[src/rtl/m_sd_card_cmd_tx_if.sv]
// Command-mux to CMD-line transmitter bus: request, command fields, pad drive and status.
interface m_sd_card_cmd_tx_if;
    logic       Send_CMD_En;
    logic [5:0] CMD_ID;
    logic [7:0] Arg1;
    logic [7:0] Arg2;
    logic [7:0] Arg3;
    logic [7:0] Arg4;
    logic       cmd_out;
    logic       cmd_oe;
    logic       busy;
    logic [6:0] frame_crc;
    logic       Send_CMD_Complite;

    modport master (
        output Send_CMD_En, CMD_ID, Arg1, Arg2, Arg3, Arg4,
        input  cmd_out, cmd_oe, busy, frame_crc, Send_CMD_Complite
    );

    modport slave (
        input  Send_CMD_En, CMD_ID, Arg1, Arg2, Arg3, Arg4,
        output cmd_out, cmd_oe, busy, frame_crc, Send_CMD_Complite
    );
endinterface

[src/rtl/m_sd_card_cmd_tx.sv]
// SD CMD-line transmitter: serialises a 48-bit command frame with CRC7, MSB first, one bit per clk.
// Optional macro SD_CMD_TX_ABORT_EN: dropping Send_CMD_En mid-frame aborts the transmission.
module m_sd_card_cmd_tx #(
    parameter int unsigned GAP_BITS = 2
) (
    input  logic                 clk,
    input  logic                 rst,
    m_sd_card_cmd_tx_if.slave    bus
);
    localparam int unsigned HDR_W = 40;
    localparam int unsigned CRC_W = 7;
    localparam int unsigned IDX_W = 6;
    localparam int unsigned GAP_W = 4;
    localparam logic [IDX_W-1:0] LAST_BIT  = IDX_W'(47);
    localparam logic [IDX_W-1:0] CRC_START = IDX_W'(8);
    localparam logic [GAP_W-1:0] GAP_LAST  = GAP_W'(GAP_BITS);

    typedef enum logic [1:0] {
        S_IDLE  = 2'd0,
        S_SHIFT = 2'd1,
        S_GAP   = 2'd2,
        S_DONE  = 2'd3
    } state_t;

    state_t           r_state;
    logic [IDX_W-1:0] r_bit_idx;
    logic [GAP_W-1:0] r_gap_cnt;
    logic [HDR_W-1:0] r_hdr;
    logic [CRC_W-1:0] r_crc;
    logic [CRC_W-1:0] r_frame_crc;
    logic             r_cmd_out;
    logic             r_cmd_oe;
    logic             r_busy;
    logic             r_complite;

    logic [7:0]       w_tail_vec;
    logic             w_tail_bit;

    // CRC7 bits followed by the end bit, indexed directly by the low bits of the frame index
    assign w_tail_vec = {r_crc, 1'b1};
    assign w_tail_bit = w_tail_vec[r_bit_idx[2:0]];

    function automatic logic [CRC_W-1:0] crc7_step(input logic [CRC_W-1:0] c, input logic b);
        logic fb;
        fb = b ^ c[CRC_W-1];
        return {c[CRC_W-2:0], 1'b0} ^ (fb ? 7'h09 : 7'h00);
    endfunction

    always_ff @(posedge clk) begin
        if (rst) begin
            r_state     <= S_IDLE;
            r_bit_idx   <= '0;
            r_gap_cnt   <= '0;
            r_hdr       <= '0;
            r_crc       <= '0;
            r_frame_crc <= '0;
            r_cmd_out   <= 1'b1;
            r_cmd_oe    <= 1'b0;
            r_busy      <= 1'b0;
            r_complite  <= 1'b0;
        end else begin
            case (r_state)
                S_IDLE: begin
                    r_cmd_oe  <= 1'b0;
                    r_cmd_out <= 1'b1;
                    if (bus.Send_CMD_En && !r_complite) begin
                        r_hdr     <= {2'b01, bus.CMD_ID, bus.Arg1, bus.Arg2, bus.Arg3, bus.Arg4};
                        r_crc     <= '0;
                        r_bit_idx <= LAST_BIT;
                        r_busy    <= 1'b1;
                        r_state   <= S_SHIFT;
                    end
                end

                S_SHIFT: begin
`ifdef SD_CMD_TX_ABORT_EN
                    if (!bus.Send_CMD_En) begin
                        r_cmd_oe  <= 1'b0;
                        r_cmd_out <= 1'b1;
                        r_busy    <= 1'b0;
                        r_state   <= S_IDLE;
                    end else
`endif
                    begin
                        r_cmd_oe <= 1'b1;
                        if (r_bit_idx >= CRC_START) begin
                            r_cmd_out <= r_hdr[HDR_W-1];
                            r_crc     <= crc7_step(r_crc, r_hdr[HDR_W-1]);
                            r_hdr     <= {r_hdr[HDR_W-2:0], 1'b0};
                        end else begin
                            r_cmd_out <= w_tail_bit;
                        end
                        if (r_bit_idx == '0) begin
                            r_frame_crc <= r_crc;
                            r_gap_cnt   <= '0;
                            r_state     <= S_GAP;
                        end else begin
                            r_bit_idx <= r_bit_idx - IDX_W'(1);
                        end
                    end
                end

                S_GAP: begin
`ifdef SD_CMD_TX_ABORT_EN
                    if (!bus.Send_CMD_En) begin
                        r_cmd_oe  <= 1'b0;
                        r_cmd_out <= 1'b1;
                        r_busy    <= 1'b0;
                        r_state   <= S_IDLE;
                    end else
`endif
                    begin
                        r_cmd_out <= 1'b1;
                        if (r_gap_cnt == GAP_LAST) begin
                            r_cmd_oe   <= 1'b0;
                            r_busy     <= 1'b0;
                            r_complite <= bus.Send_CMD_En;
                            r_state    <= S_DONE;
                        end else begin
                            r_cmd_oe  <= 1'b1;
                            r_gap_cnt <= r_gap_cnt + GAP_W'(1);
                        end
                    end
                end

                S_DONE: begin
                    r_cmd_oe  <= 1'b0;
                    r_cmd_out <= 1'b1;
                    r_busy    <= 1'b0;
                    // completion stays up until the requester withdraws the request
                    if (bus.Send_CMD_En) begin
                        r_complite <= 1'b1;
                    end else begin
                        r_complite <= 1'b0;
                        r_state    <= S_IDLE;
                    end
                end

                default: begin
                    r_state <= S_IDLE;
                end
            endcase
        end
    end

    assign bus.cmd_out           = r_cmd_out;
    assign bus.cmd_oe            = r_cmd_oe;
    assign bus.busy              = r_busy;
    assign bus.frame_crc         = r_frame_crc;
    assign bus.Send_CMD_Complite = r_complite;

endmodule

[src/flat_wrapper.sv]
// flat-port wrapper written by rule: the top's interface ports become plain ports
module m_sd_card_cmd_tx_flat 
#(
    parameter int unsigned GAP_BITS = 2
)
  (clk, rst, bus_Send_CMD_En, bus_CMD_ID, bus_Arg1, bus_Arg2, bus_Arg3, bus_Arg4, bus_cmd_out, bus_cmd_oe, bus_busy, bus_frame_crc, bus_Send_CMD_Complite);
  m_sd_card_cmd_tx_if bus_i ();
  input  logic clk;
  input  logic rst;
  input wire logic [$bits(bus_i.Send_CMD_En)-1:0] bus_Send_CMD_En;
  input wire logic [$bits(bus_i.CMD_ID)-1:0] bus_CMD_ID;
  input wire logic [$bits(bus_i.Arg1)-1:0] bus_Arg1;
  input wire logic [$bits(bus_i.Arg2)-1:0] bus_Arg2;
  input wire logic [$bits(bus_i.Arg3)-1:0] bus_Arg3;
  input wire logic [$bits(bus_i.Arg4)-1:0] bus_Arg4;
  output wire logic [$bits(bus_i.cmd_out)-1:0] bus_cmd_out;
  output wire logic [$bits(bus_i.cmd_oe)-1:0] bus_cmd_oe;
  output wire logic [$bits(bus_i.busy)-1:0] bus_busy;
  output wire logic [$bits(bus_i.frame_crc)-1:0] bus_frame_crc;
  output wire logic [$bits(bus_i.Send_CMD_Complite)-1:0] bus_Send_CMD_Complite;
  assign bus_i.Send_CMD_En = bus_Send_CMD_En;
  assign bus_i.CMD_ID = bus_CMD_ID;
  assign bus_i.Arg1 = bus_Arg1;
  assign bus_i.Arg2 = bus_Arg2;
  assign bus_i.Arg3 = bus_Arg3;
  assign bus_i.Arg4 = bus_Arg4;
  assign bus_cmd_out = bus_i.cmd_out;
  assign bus_cmd_oe = bus_i.cmd_oe;
  assign bus_busy = bus_i.busy;
  assign bus_frame_crc = bus_i.frame_crc;
  assign bus_Send_CMD_Complite = bus_i.Send_CMD_Complite;
  m_sd_card_cmd_tx #(.GAP_BITS(GAP_BITS)) u_core (.clk(clk), .rst(rst), .bus(bus_i));
endmodule
[config.mk]
export PLATFORM = ihp-sg13g2
export DESIGN_NAME = m_sd_card_cmd_tx_flat
export DESIGN_NICKNAME = d
export VERILOG_FILES = /design/src/rtl/m_sd_card_cmd_tx_if.sv /design/src/rtl/m_sd_card_cmd_tx.sv /design/src/flat_wrapper.sv
export SDC_FILE = /design/constraint.sdc
export NUM_CORES = 1
export LEC_CHECK = 0
export BUFFER_PORTS_ARGS = -buffer_cell sg13g2_buf_4
export CORE_UTILIZATION = 25
export CTS_CLUSTER_DIAMETER = 50
export DETAILED_ROUTE_END_ITERATION = 6
export PLACE_DENSITY_LB_ADDON = 0.12
export SLEW_MARGIN = 20
export SYNTH_ARGS = -nofsm -noshare
export SYNTH_HDL_FRONTEND = slang
export SYNTH_SLANG_ARGS = --single-unit
[constraint.sdc]
create_clock -name clk -period 1.1 [get_ports clk]
set_input_delay 0.22 -clock clk [delete_from_list [all_inputs] [get_ports clk]]
set_output_delay 0.22 -clock clk [all_outputs]
set_load 0.02 [all_outputs]
==> results of run 1 <==
## cells in the mapped netlist
library cell,instances,area [um^2]
sg13g2_and3_1,1,12.7
sg13g2_nor2_1,7,50.8
sg13g2_buf_1,17,123
sg13g2_a22oi_1,3,32.5
sg13g2_xnor2_1,2,29.0
sg13g2_and2_1,2,18.1
sg13g2_dfrbpq_1,70,3430
sg13g2_tiehi,1,7.26
sg13g2_inv_1,4,21.8
sg13g2_nor4_1,2,21.8
sg13g2_nand4_1,6,65.3
sg13g2_or4_1,2,29.0
sg13g2_buf_4,2,29.0
sg13g2_nor2b_1,10,90.7
sg13g2_buf_8,2,47.2
sg13g2_mux2_1,44,798
sg13g2_nor3_1,75,680
sg13g2_nor3_2,2,32.7
sg13g2_a221oi_1,1,14.5
sg13g2_o21ai_1,19,172
sg13g2_buf_2,19,172
sg13g2_or3_1,1,12.7
sg13g2_a21oi_1,65,590
sg13g2_nand2b_1,8,72.6
sg13g2_mux4_1,1,38.1
sg13g2_nand3b_1,1,12.7
sg13g2_nand3_1,6,54.4
sg13g2_or2_1,5,45.4
sg13g2_a21oi_2,1,14.5
sg13g2_a21o_1,2,25.4
sg13g2_nor2b_2,1,12.7
sg13g2_nand2_1,11,79.8
## routing by layer
layer,share of wire [%],vias up,global-route usage [%]
Metal1,-,1764,-
Metal2,53,1403,11.5
Metal3,45,46,8.25
Metal4,2.0,0,0.132
Metal5,0,-,0
## flip-flops by register name (all words and copies together) (netlist names)
signal and count:
u_core.bus.cmd_out 1, u_core.r_hdr 40, u_core.bus.Send_CMD_Complite 1, u_core.r_crc 7
u_core.bus.busy 1, u_core.r_gap_cnt 4, u_core.bus.frame_crc 7, u_core.r_bit_idx 6
u_core.bus.cmd_oe 1, u_core.r_state 2
## report_power, final
group / total (mW) / internal, mW / switching [mW]
registers: 3.99 / 3.87 / 0.121
clock network: 3.13 / 2.20 / 0.929
logic: 1.51 / 0.793 / 0.714
total: 8.63 / 6.87 / 1.76
## logic make-up (layout without fill, tap and decap cells)
| logic type | count (synthesis) | after routing | synth area share (%) |
|---|---|---|---|
| xor gates and xnor gates | 2 | 2 | 0.425 |
| and+or+nand+nor | 140 | 140 | 18.9 |
| muxes | 45 | 45 | 12.2 |
| DFF | 70 | 70 | 50.2 |
| buffers and inverters | 44 | 161 | 5.76 |
| other | 1 | 70 | 0.106 |
| AOI/OAI and AO/OA | 91 | 91 | 12.4 |
## final cells by class
class / count / area share, %
clock buffers: 17 / 7.94
clock inverters: 10 / 0.577
inverters: 4 / 0.288
multi-input cells: 278 / 32.0
flip-flops and latches: 70 / 36.4
tie cells: 70 / 5.38
repair buffers: 130 / 17.3
## per-stage QoR
stage	util [%]	cell area [um^2]	setup TNS [ns]	hold WS (ns)
floorplan	-	7340	0	0.270
CTS	35.1	9380	0	0.0842
global route	35.3	9440	0	0.0973
finish	35.3	9440	0	0.104
detailed placement	32.0	8580	-0.0634	0.282
global placement	32.0	8580	0	0.282
## cells in the final DEF (no fill, tap or decap)
cell,instances
sg13g2_a22oi_1,3
sg13g2_o21ai_1,19
sg13g2_nor2b_2,1
sg13g2_dfrbpq_1,65
sg13g2_inv_4,1
sg13g2_a221oi_1,1
sg13g2_nand2b_1,7
sg13g2_a21oi_1,65
sg13g2_nand2b_2,1
sg13g2_inv_1,13
sg13g2_nor2_2,1
sg13g2_or3_1,1
sg13g2_nand4_1,6
sg13g2_buf_1,42
sg13g2_xnor2_1,2
sg13g2_tiehi,70
sg13g2_nor2b_1,10
sg13g2_mux2_1,44
sg13g2_dfrbpq_2,5
sg13g2_buf_8,16
sg13g2_and3_1,1
sg13g2_and2_1,2
sg13g2_nor3_2,3
sg13g2_nor3_1,74
sg13g2_nand3b_1,1
sg13g2_or4_1,2
sg13g2_nand3_1,6
sg13g2_a21oi_2,1
sg13g2_nor4_1,2
sg13g2_nor2_1,6
sg13g2_nand2_1,11
sg13g2_mux4_1,1
sg13g2_buf_2,15
sg13g2_buf_16,16
sg13g2_a21o_1,2
sg13g2_buf_4,58
sg13g2_or2_1,5
## how the worst min path moves through the flow
stage                                start                to  slack (ns)  depth (start not counted)
after CTS                              rst   u_core.r_hdr[0]        0.08                          2
after floorplan           u_core.r_hdr[10]  u_core.r_hdr[10]        0.27                          2
after global routing                   rst   u_core.r_hdr[0]         0.1                          2
final                                  rst   u_core.r_hdr[0]        0.10                          2
after global placement     u_core.r_hdr[4]   u_core.r_hdr[4]        0.28                          2
after detailed placement  u_core.r_hdr[22]  u_core.r_hdr[22]        0.28                          2
## timing repair
| item | 4_1_cts | 5_1_grt |
|---|---|---|
| setup buffers | 0 | 1 |
| endpoints found under the setup margin | 22 | 45 |
| gates resized for setup | 1 | 13 |
| pin swaps | 1 | 2 |
==> summary.md, run 1 <==
| Metric | Value |
|---|---|
| Status | finished, violations left |
| Violations in the final reports | fanout limit |
| Routed wl Metal3 | 6370 um |
| Slew Limit Headroom | 88.0% |
| Metal4 WL | 278 um |
| Clock insertion delay at the later pin of the skew report | 0.30 ns |
| Power density cells | 915 nW/um^2 |
| Maximum number of pins on one net before global-route repair | 17 |
| Remaining global-route overflow | 0 |
| Family of cells with the greatest summed delay on the critical path | simple AND/OR/NAND/NOR gates |
| Critical path launch point | u_core.r_bit_idx[5] |
| Gr usage total | 4.90% |
| Clock skew after layout | 0.00362 ns |
| Yosys warns | 1 |
| Post-route setup slack | 0.0914 ns |
| Global-route wire length before repair | 22100 um |
| Reg clk slew, reported paths | 0.03 ns |
| Number of instances in the synthesized netlist | 393 |
| Endpoint of the most critical setup path | u_core.bus.frame_crc[1] |
| Final count of hold timing violations | 0 |
| Fraction of layout cells with a size suffix above 1 | 20.4% |
| Final critical-path required period | 1.01 ns |
| Count of nets after finishing | 612 |
| Unrepaired setup endpoints after global routing | false |
| Count of non-filler cells in the finished layout | 579 |
| Worst Max-Slew Pin Slew | 0.300 ns |
| Synthesized area divided by synthesized cell count | 17.4 um^2 |
| Critical path fanouts, max | 7 |
| Max-cap viol count | 0 |
| DR DRC count | 0 |
| Reg-to-reg slack, setup | 0.09 ns |
| Average detailed-routed wire length per instance | 24.2 um |
| Largest stage delay, worst path | 0.19 ns |
| Routed vias | 3213 |
| Effective utilization at floorplan | 25.5% |
| Number of nets with antenna violations after routing | 0 |
| Via count of the first global-routing pass | 3509 |
| FF-to-FF path depth | 5 |
| Total power | 8.63 mW |
| Fillcell total | 1748 |
| Die width | 200 um |
| Metal2 routed wirelength after detailed routing | 7360 um |
| Series of cell instances along the critical path | nor3_2 -> nand3_1 -> buf_8 -> mux2_1 -> nor2b_1 |
| Hold-fix buffers at CTS | 0 |
| Clock Sinks | 70 |
| Area used by sequential logic in the layout | 3440 um^2 |
| H-tree levels | 4 |
| Sequential-to-total area share from yosys stat | 50.2% |
| Post-synth design cell area | 6840 um^2 |
| Worst Path Arrival | 1.18 ns |
| Area enclosed by the die boundary | 40100 um^2 |
| Total instance count after detailed placement | 551 |
| Total routed wirelength | 14000 um |
| Standard-cell rows | 43 |
| Antenna violations before repair | 0 |
| Buffer cell driving the clock tree root | sg13g2_buf_8 |
| Worst setup path class | reg2reg |
| Max Clock Freq | 991 MHz |
| Top-level port count | 52 |
| Startpoint types | flop |
| Worst Hold Class | in2reg |
| Largest vdd supply drop | 11.8 mV |
| Number of max-slew violations in the final report | 0 |
| Post-route clock period utilization | 91.7% |
| Port buffer count | 51 |
| CTS tree | built |
| Area of combinational cells with multiple inputs | 3020 um^2 |
| Endpoint type of the worst setup path | flop |
| Final setup violating endpoints | 0 |
| Area added between synthesis and finish | 38.0% |
| Routability cong. | 0.497 |
| Tap Count | 0 |
| Synthesized flop and latch total | 70 |
| Maximum number of buffers from clock root to sink | 2 |
| Crit path depth | 5 |
| Via density per instance | 5.55 |
| Total CTS buffers | 17 |
| Critical path buffers and inverters | 1 |
| Iteration-0 DRC Markers | 183 |
| Pre-Repair DR Iteration Count | 4 |
| Static leakage | 1140 nW |
| Count of distinct cell types in the synthesized netlist | 32 |
| Detailed Place HPWL | 10700 um |
| Reg-to-Reg End | u_core.bus.frame_crc[1] |
| Die boundary height | 200 um |
| Number of max-fanout violations in the final report | 1 |
| Source of the worst register-to-register timing path | u_core.r_bit_idx[5] |
| Critical Path Slowest Stage Cell | sg13g2_dfrbpq_2 |
| Worst Setup Slack post-DPL | -0.0159 ns |
| Required time of the worst setup path | 1.27 ns |
| Antenna cell count | 0 |
| Area of the placeable core | 26800 um^2 |
Note: power is estimated with default switching activity, not from simulation.
==> run 2: changes to the inputs <==
--- a/config.mk
+++ b/config.mk
@@ -6,6 +6,7 @@
 export NUM_CORES = 1
 export LEC_CHECK = 0
 export BUFFER_PORTS_ARGS = -buffer_cell sg13g2_buf_4
+export CORE_MARGIN = 30
 export CORE_UTILIZATION = 25
 export CTS_CLUSTER_DIAMETER = 50
 export DETAILED_ROUTE_END_ITERATION = 6
==> summary.md, run 2 (synthesis gave the netlist of run 1 again) <==
| Metric | Value |
|---|---|
| Clock skew after layout | 0.00859 ns (+0.00497 ns) |
| Critical path buffers and inverters | 2 (+1) |
| Clock share of power | 36.3% (about the same) |
| Worst Max-Slew Pin Slew | 0.253 ns (-0.0470 ns) |
| Post-route clock period utilization | 93.8% (+2.1 points) |
| Power density cells | 910 nW/um^2 (-0.46%) |
| Total instance count after detailed placement | 553 (+0.36%) |
| Critical path fanouts, max | 7 (unchanged) |
| Count of nets after finishing | 618 (+0.98%) |
| Combinational group share of total power | 17.8% (+0.3 points) |
| Fillcell total | 1744 (-0.23%) |
| Largest stage delay, worst path | 0.22 ns (+0.03 ns) |
| H-tree levels | 4 (unchanged) |
| Routed wl Metal3 | 7010 um (+10%) |
| Standard-cell rows | 43 (unchanged) |
| Share of total power in sequential cells | 46.0% (-0.3 points) |
| Clock insertion delay at the later pin of the skew report | 0.30 ns (about the same) |
| Global-route wire length before repair | 23200 um (+4.8%) |
| Post-route setup slack | 0.0685 ns (-0.0229 ns) |
| Max-cap viol count | 0 (unchanged) |
| Worst Setup Slack post-DPL | -0.0426 ns (-0.0267 ns) |
| Total power | 8.69 mW (+0.63%) |
| Reg clk slew, reported paths | 0.03 ns (about the same) |
| Clock Sinks | 70 (unchanged) |
| Net Sw Power | 1.79 mW (+1.7%) |
| Antenna violations before repair | 0 (unchanged) |
| Routability cong. | 0.494 (-0.48%) |
| Area added between synthesis and finish | 39.5% |
| Violations in the final reports | fanout limit |
| Worst setup path class | reg2reg |
| Slew Limit Headroom | 89.9% (+1.9 points) |
| Detailed Place HPWL | 11500 um (+7.5%) |
| Required time of the worst setup path | 1.28 ns (about the same) |
| Worst Path Arrival | 1.21 ns (+0.03 ns) |
| Most common cell after layout, fill and taps aside | sg13g2_nor3_1 |
| Maximum number of buffers from clock root to sink | 2 (unchanged) |
| Series of cell instances along the critical path | nand2b_1 -> buf_4 -> buf_1 -> mux2_1 -> nor3_1 -> nor3_1 |
| Startpoint types | flop |
| Sw Share | 20.7% (+0.22 points) |
| Max Clock Freq | 970 MHz (-2.2%) |
| Placed Instance Area | 8620 um^2 (+0.47%) |
| Endpoint type of the worst setup path | flop |
| Final core utilization | 35.5% (+0.28 points) |
| Metal4 WL | 27 um (-90%) |
| Aggregate negative setup slack | 0 ns (unchanged) |
| Tap Count | 0 (unchanged) |
| Average detailed-routed wire length per instance | 25.4 um (+5.0%) |
| Largest vdd supply drop | 30.9 mV (+160%) |
| Via density per instance | 5.47 (-1.4%) |
| Maximum number of pins on one net before global-route repair | 17 (unchanged) |
| Gr usage total | 4.07% (-0.83 points) |
| CTS tree | built |
| Critical Path Slowest Stage Cell | sg13g2_dfrbpq_2 |
| Total CTS buffers | 17 (unchanged) |
| Count of non-filler cells in the finished layout | 585 (+1.0%) |
| Commonest cells after routing, fill and taps aside | sg13g2_nor3_1, sg13g2_tiehi, sg13g2_dfrbpq_1 |
| Via count of the first global-routing pass | 3511 (+0.057%) |
| Metal2 routed wirelength after detailed routing | 7820 um (+6.3%) |
| Antenna cell count | 0 (unchanged) |
| Fraction of layout cells with a size suffix above 1 | 20.7% (+0.30 points) |
| Die width | 225 um (+12%) |
| Die boundary height | 225 um (+12%) |
| Final hold slack | 0.0844 ns (-0.0199 ns) |
| Number of max-fanout violations in the final report | 1 (unchanged) |
| Flip-flop count of the largest register after layout | 40 (unchanged) |
| Static leakage | 1140 nW (+0.23%) |
| Crit-path most repeated cell | sg13g2_nor3_1 |
| Unrepaired setup endpoints after global routing | true |
| Final count of hold timing violations | 0 (unchanged) |
| Hold-fix buffers at CTS | 0 (unchanged) |
| Final critical-path required period | 1.03 ns (+0.0229 ns) |
| Routed vias | 3202 (-0.34%) |
| Status | finished, violations left |
| Family of cells with the greatest summed delay on the critical path | buffers and inverters |
| Iteration-0 DRC Markers | 172 (-6.0%) |
| Remaining global-route overflow | 0 (unchanged) |
| Number of nets with antenna violations after routing | 0 (unchanged) |
| Final setup violating endpoints | 0 (unchanged) |
| Buffer cell driving the clock tree root | sg13g2_buf_8 |
| Number of max-slew violations in the final report | 0 (unchanged) |
| Area of the placeable core | 26800 um^2 (+0.29%) |
| Final Cell Area | 9540 um^2 (+1.1%) |
| Top-level port count | 52 (unchanged) |
| Register with the most flip-flops | u_core.r_hdr |
| DR DRC count | 0 (unchanged) |
| Total routed wirelength | 14900 um (+6.1%) |
| Effective utilization at floorplan | 25.5% (-0.074 points) |
| Area enclosed by the die boundary | 50800 um^2 (+27%) |
| Worst Hold Class | in2reg |
| Port buffer count | 51 (unchanged) |
| Pre-Repair DR Iteration Count | 4 (unchanged) |
| Int Power | 6.89 mW (+0.36%) |
[run 2: layout make-up]
class	instances	area (um^2)	area share (%)
clock buffers	17	749	7.85
clock inverters	10	54.4	0.571
inverters	4	23.6	0.247
multi-input cells	278	3040	31.9
flip-flops and latches	70	3430	36.0
tie cells	70	508	5.33
repair buffers	136	1730	18.1
[run 2: per-layer routing]
| layer | part of all wire (%) | track usage, % |
|---|---|---|
| Metal2 | 53 | 9.44 |
| Metal3 | 47 | 7.05 |
| Metal4 | 0.18 | 0 |
| Metal5 | 0 | 0 |
[run 2: worst paths after layout]
kind | from | end | slack, ns | cells past startpoint
worst max-delay path | u_core.r_state[0] | u_core.r_hdr[16] | 0.07 | 6
worst min-delay path | rst | u_core.r_hdr[2] | 0.08 | 2
worst max register to register | u_core.r_state[0] | u_core.r_hdr[16] | 0.07 | 6
worst min register to register | u_core.r_hdr[16] | u_core.r_hdr[16] | 0.29 | 2
[run 2: what timing repair did]
item	4_1_cts	5_1_grt
gates resized for setup	1	15
pin swaps	0	4
setup endpoints to repair	1	43
setup buffers	0	5
[run 2: power by group through the flow]
stage          logic, mW  clock network, mW  registers, mW
2_1_floorplan      0.955                  0           3.98
6_report            1.54               3.15           3.99
5_1_grt             1.70               3.37           4.02
3_3_place_gp        1.51                  0           4.02
4_1_cts             1.51               3.26           3.99
3_5_place_dp        1.51                  0           4.02
==> run 3: changes to the inputs <==
==> constraint.sdc (replaced) <==
create_clock -name clk -period 0.9 [get_ports clk]
set_input_delay 0.18 -clock clk [delete_from_list [all_inputs] [get_ports clk]]
set_output_delay 0.18 -clock clk [all_outputs]
set_load 0.02 [all_outputs]
==> summary.md, run 3 (synthesis gave the netlist of run 1 again) <==
| Metric | Value |
|---|---|
| H-tree levels | 4 (unchanged) |
| Routability cong. | 0.499 (+0.99%) |
| Reg-to-reg slack, setup | -0.07 ns (-0.14 ns) |
| Max Clock Freq | 1030 MHz (+6.5%) |
| Critical path fanouts, max | 6 (-1) |
| Via density per instance | 5.37 (-2.0%) |
| Total routed wirelength | 15600 um (+4.9%) |
| Endpoint of the most critical setup path | u_core.r_hdr[16] |
| Final setup violating endpoints | 59 (+59) |
| Reg clk slew, reported paths | 0.03 ns (about the same) |
| Post-route clock period utilization | 108% (+14 points) |
| Startpoint types | flop |
| Most common cell after layout, fill and taps aside | sg13g2_tiehi |
| Combinational group share of total power | 22.2% (+4.4 points) |
| Worst Path Arrival | 1.15 ns (-0.06 ns) |
| Remaining global-route overflow | 0 (unchanged) |
| Die boundary height | 225 um (unchanged) |
| Endpoint type of the worst setup path | flop |
| Commonest cells after routing, fill and taps aside | sg13g2_tiehi, sg13g2_dfrbpq_1, sg13g2_buf_4 |
| Via count of the first global-routing pass | 3578 (+1.9%) |
| Average detailed-routed wire length per instance | 25.2 um (-0.68%) |
| Required time of the worst setup path | 1.08 ns (-0.20 ns) |
| Effective utilization at floorplan | 25.5% (unchanged) |
| Worst Max-Slew Pin Slew | 0.187 ns (-0.0660 ns) |
| Power density cells | 1060 nW/um^2 (+16%) |
| Tap Count | 0 (unchanged) |
| Source of the worst register-to-register timing path | u_core.bus.Send_CMD_Complite |
| Area of the placeable core | 26800 um^2 (unchanged) |
| Gr usage total | 4.19% (+0.12 points) |
| Violations in the final reports | fanout limit, setup timing |
| Routed vias | 3316 (+3.6%) |
| Unrepaired setup endpoints after global routing | true |
| Worst Hold Class | in2reg |
| Slew Limit Headroom | 92.5% (+2.6 points) |
| Net Sw Power | 2.46 mW (+37%) |
| DR DRC count | 0 (unchanged) |
| Static leakage | 1090 nW (-4.4%) |
| Maximum number of buffers from clock root to sink | 2 (unchanged) |
| Area enclosed by the die boundary | 50800 um^2 (unchanged) |
| Maximum number of pins on one net before global-route repair | 17 (unchanged) |
| Buffer cell driving the clock tree root | sg13g2_buf_8 |
| Clock insertion delay at the later pin of the skew report | 0.30 ns (about the same) |
| Number of max-slew violations in the final report | 0 (unchanged) |
| Clock skew after layout | 0.00287 ns (-0.00572 ns) |
| Iteration-0 DRC Markers | 85 (-51%) |
| Pre-Repair DR Iteration Count | 4 (unchanged) |
| Area added between synthesis and finish | 56.8% |
| Total CTS buffers | 17 (unchanged) |
| Sw Share | 21.6% (+0.98 points) |
| Antenna cell count | 0 (unchanged) |
| Final critical-path required period | 0.968 ns (-0.0633 ns) |
| Share of total power in sequential cells | 43.1% (-2.9 points) |
| Max-cap viol count | 0 (unchanged) |
| Worst setup path class | reg2reg |
| Flip-flop count of the largest register after layout | 40 (unchanged) |
| Worst Setup Slack post-DPL | -0.189 ns (-0.147 ns) |
| Top-level port count | 52 (unchanged) |
| Final hold slack | 0.0802 ns (-0.00421 ns) |
| Standard-cell rows | 43 (unchanged) |
| Register with the most flip-flops | u_core.r_hdr |
| Clock share of power | 34.7% (-1.6 points) |
| Number of nets with antenna violations after routing | 0 (unchanged) |
| Clock Sinks | 70 (unchanged) |
| Antenna violations before repair | 0 (unchanged) |
| Post-route setup slack | -0.0682 ns (-0.137 ns) |
| Final count of hold timing violations | 0 (unchanged) |
| Die width | 225 um (unchanged) |
| Critical path launch point | u_core.bus.Send_CMD_Complite |
| Fraction of layout cells with a size suffix above 1 | 36.9% (+16 points) |
| Count of nets after finishing | 646 (+4.5%) |
| FF-to-FF path depth | 6 (unchanged) |
| Largest vdd supply drop | 11.4 mV (-63%) |
| Detailed Place HPWL | 11500 um (about the same) |
| Status | finished, violations left |
| Number of max-fanout violations in the final report | 1 (unchanged) |
| Reg-to-Reg End | u_core.r_hdr[16] |
| Port buffer count | 51 (unchanged) |
| Global-route wire length before repair | 23900 um (+3.2%) |
| CTS tree | built |
| Int Power | 8.91 mW (+29%) |
==> run 3: area by class of cell <==
type,count,area (um^2)
clock buffers,22,786
clock inverters,10,54.4
fillers,1669,16100
inverters,4,23.6
multi-input cells,278,3530
flip-flops and latches,70,3440
tie cells,70,508
repair buffers,164,2380
==> run 3: per-stage QoR <==
stage / util [%] / cells / power [mW] / cell area [um^2] / TNS, ns
floorplan: - / 462 / 6.21 / 7570 / -1.63
global placement: 32.9 / 568 / 6.84 / 8840 / -8.53
detailed placement: 32.9 / 568 / 6.85 / 8840 / -9.14
CTS: 38.1 / 611 / 11.2 / 10200 / -4.33
global route: 39.9 / 618 / 11.8 / 10700 / -6.50
finish: 39.9 / 618 / 11.4 / 10700 / -2.18
==> run 3: worst max-delay path, stage by stage (launching register included) <==
cell and delay, ns:
sg13g2_dfrbpq_2 0.18, sg13g2_nand2b_2 0.12, sg13g2_a21o_2 0.18, sg13g2_buf_4 0.11, sg13g2_buf_4 0.09, sg13g2_nor3_1 0.12, sg13g2_nor3_1 0.05
==> run 3: timing repair <==
| action | 4_1_cts | 5_1_grt |
|---|---|---|
| setup buffers | 14 | 9 |
| resized for setup | 61 | 69 |
| endpoints found under the setup margin | 69 | 68 |
| hold buffers | 0 | 0 |
| pin swaps | 30 | 18 |
==> run 3: routing by layer <==
layer,GRT usage (%),routed length [um]
Metal5,0,0
Metal4,0.0342,166
Metal3,7.06,7030
Metal2,9.95,8400
==> run 3: worst min-delay path by stage <==
stage | cells past startpoint | start | slack, ns | end
6_report | 3 | bus_Arg4[0] | 0.08 | u_core.r_hdr[0]
5_1_grt | 3 | bus_Arg4[0] | 0.09 | u_core.r_hdr[0]
4_1_cts | 3 | bus_Arg4[0] | 0.07 | u_core.r_hdr[0]
3_5_place_dp | 2 | u_core.r_hdr[9] | 0.28 | u_core.r_hdr[9]
3_3_place_gp | 2 | u_core.r_hdr[18] | 0.28 | u_core.r_hdr[18]
2_1_floorplan | 2 | u_core.r_hdr[10] | 0.27 | u_core.r_hdr[10]
==> run 3: power groups by stage <==
| stage | Combinational [mW] | Clock (mW) | Sequential (mW) |
|---|---|---|---|
| finish | 2.53 | 3.94 | 4.90 |
| global route | 2.73 | 4.16 | 4.92 |
| CTS | 2.28 | 4.04 | 4.87 |
| detailed placement | 1.94 | 0 | 4.91 |
| global placement | 1.95 | 0 | 4.90 |
| floorplan | 1.34 | 0 | 4.87 |
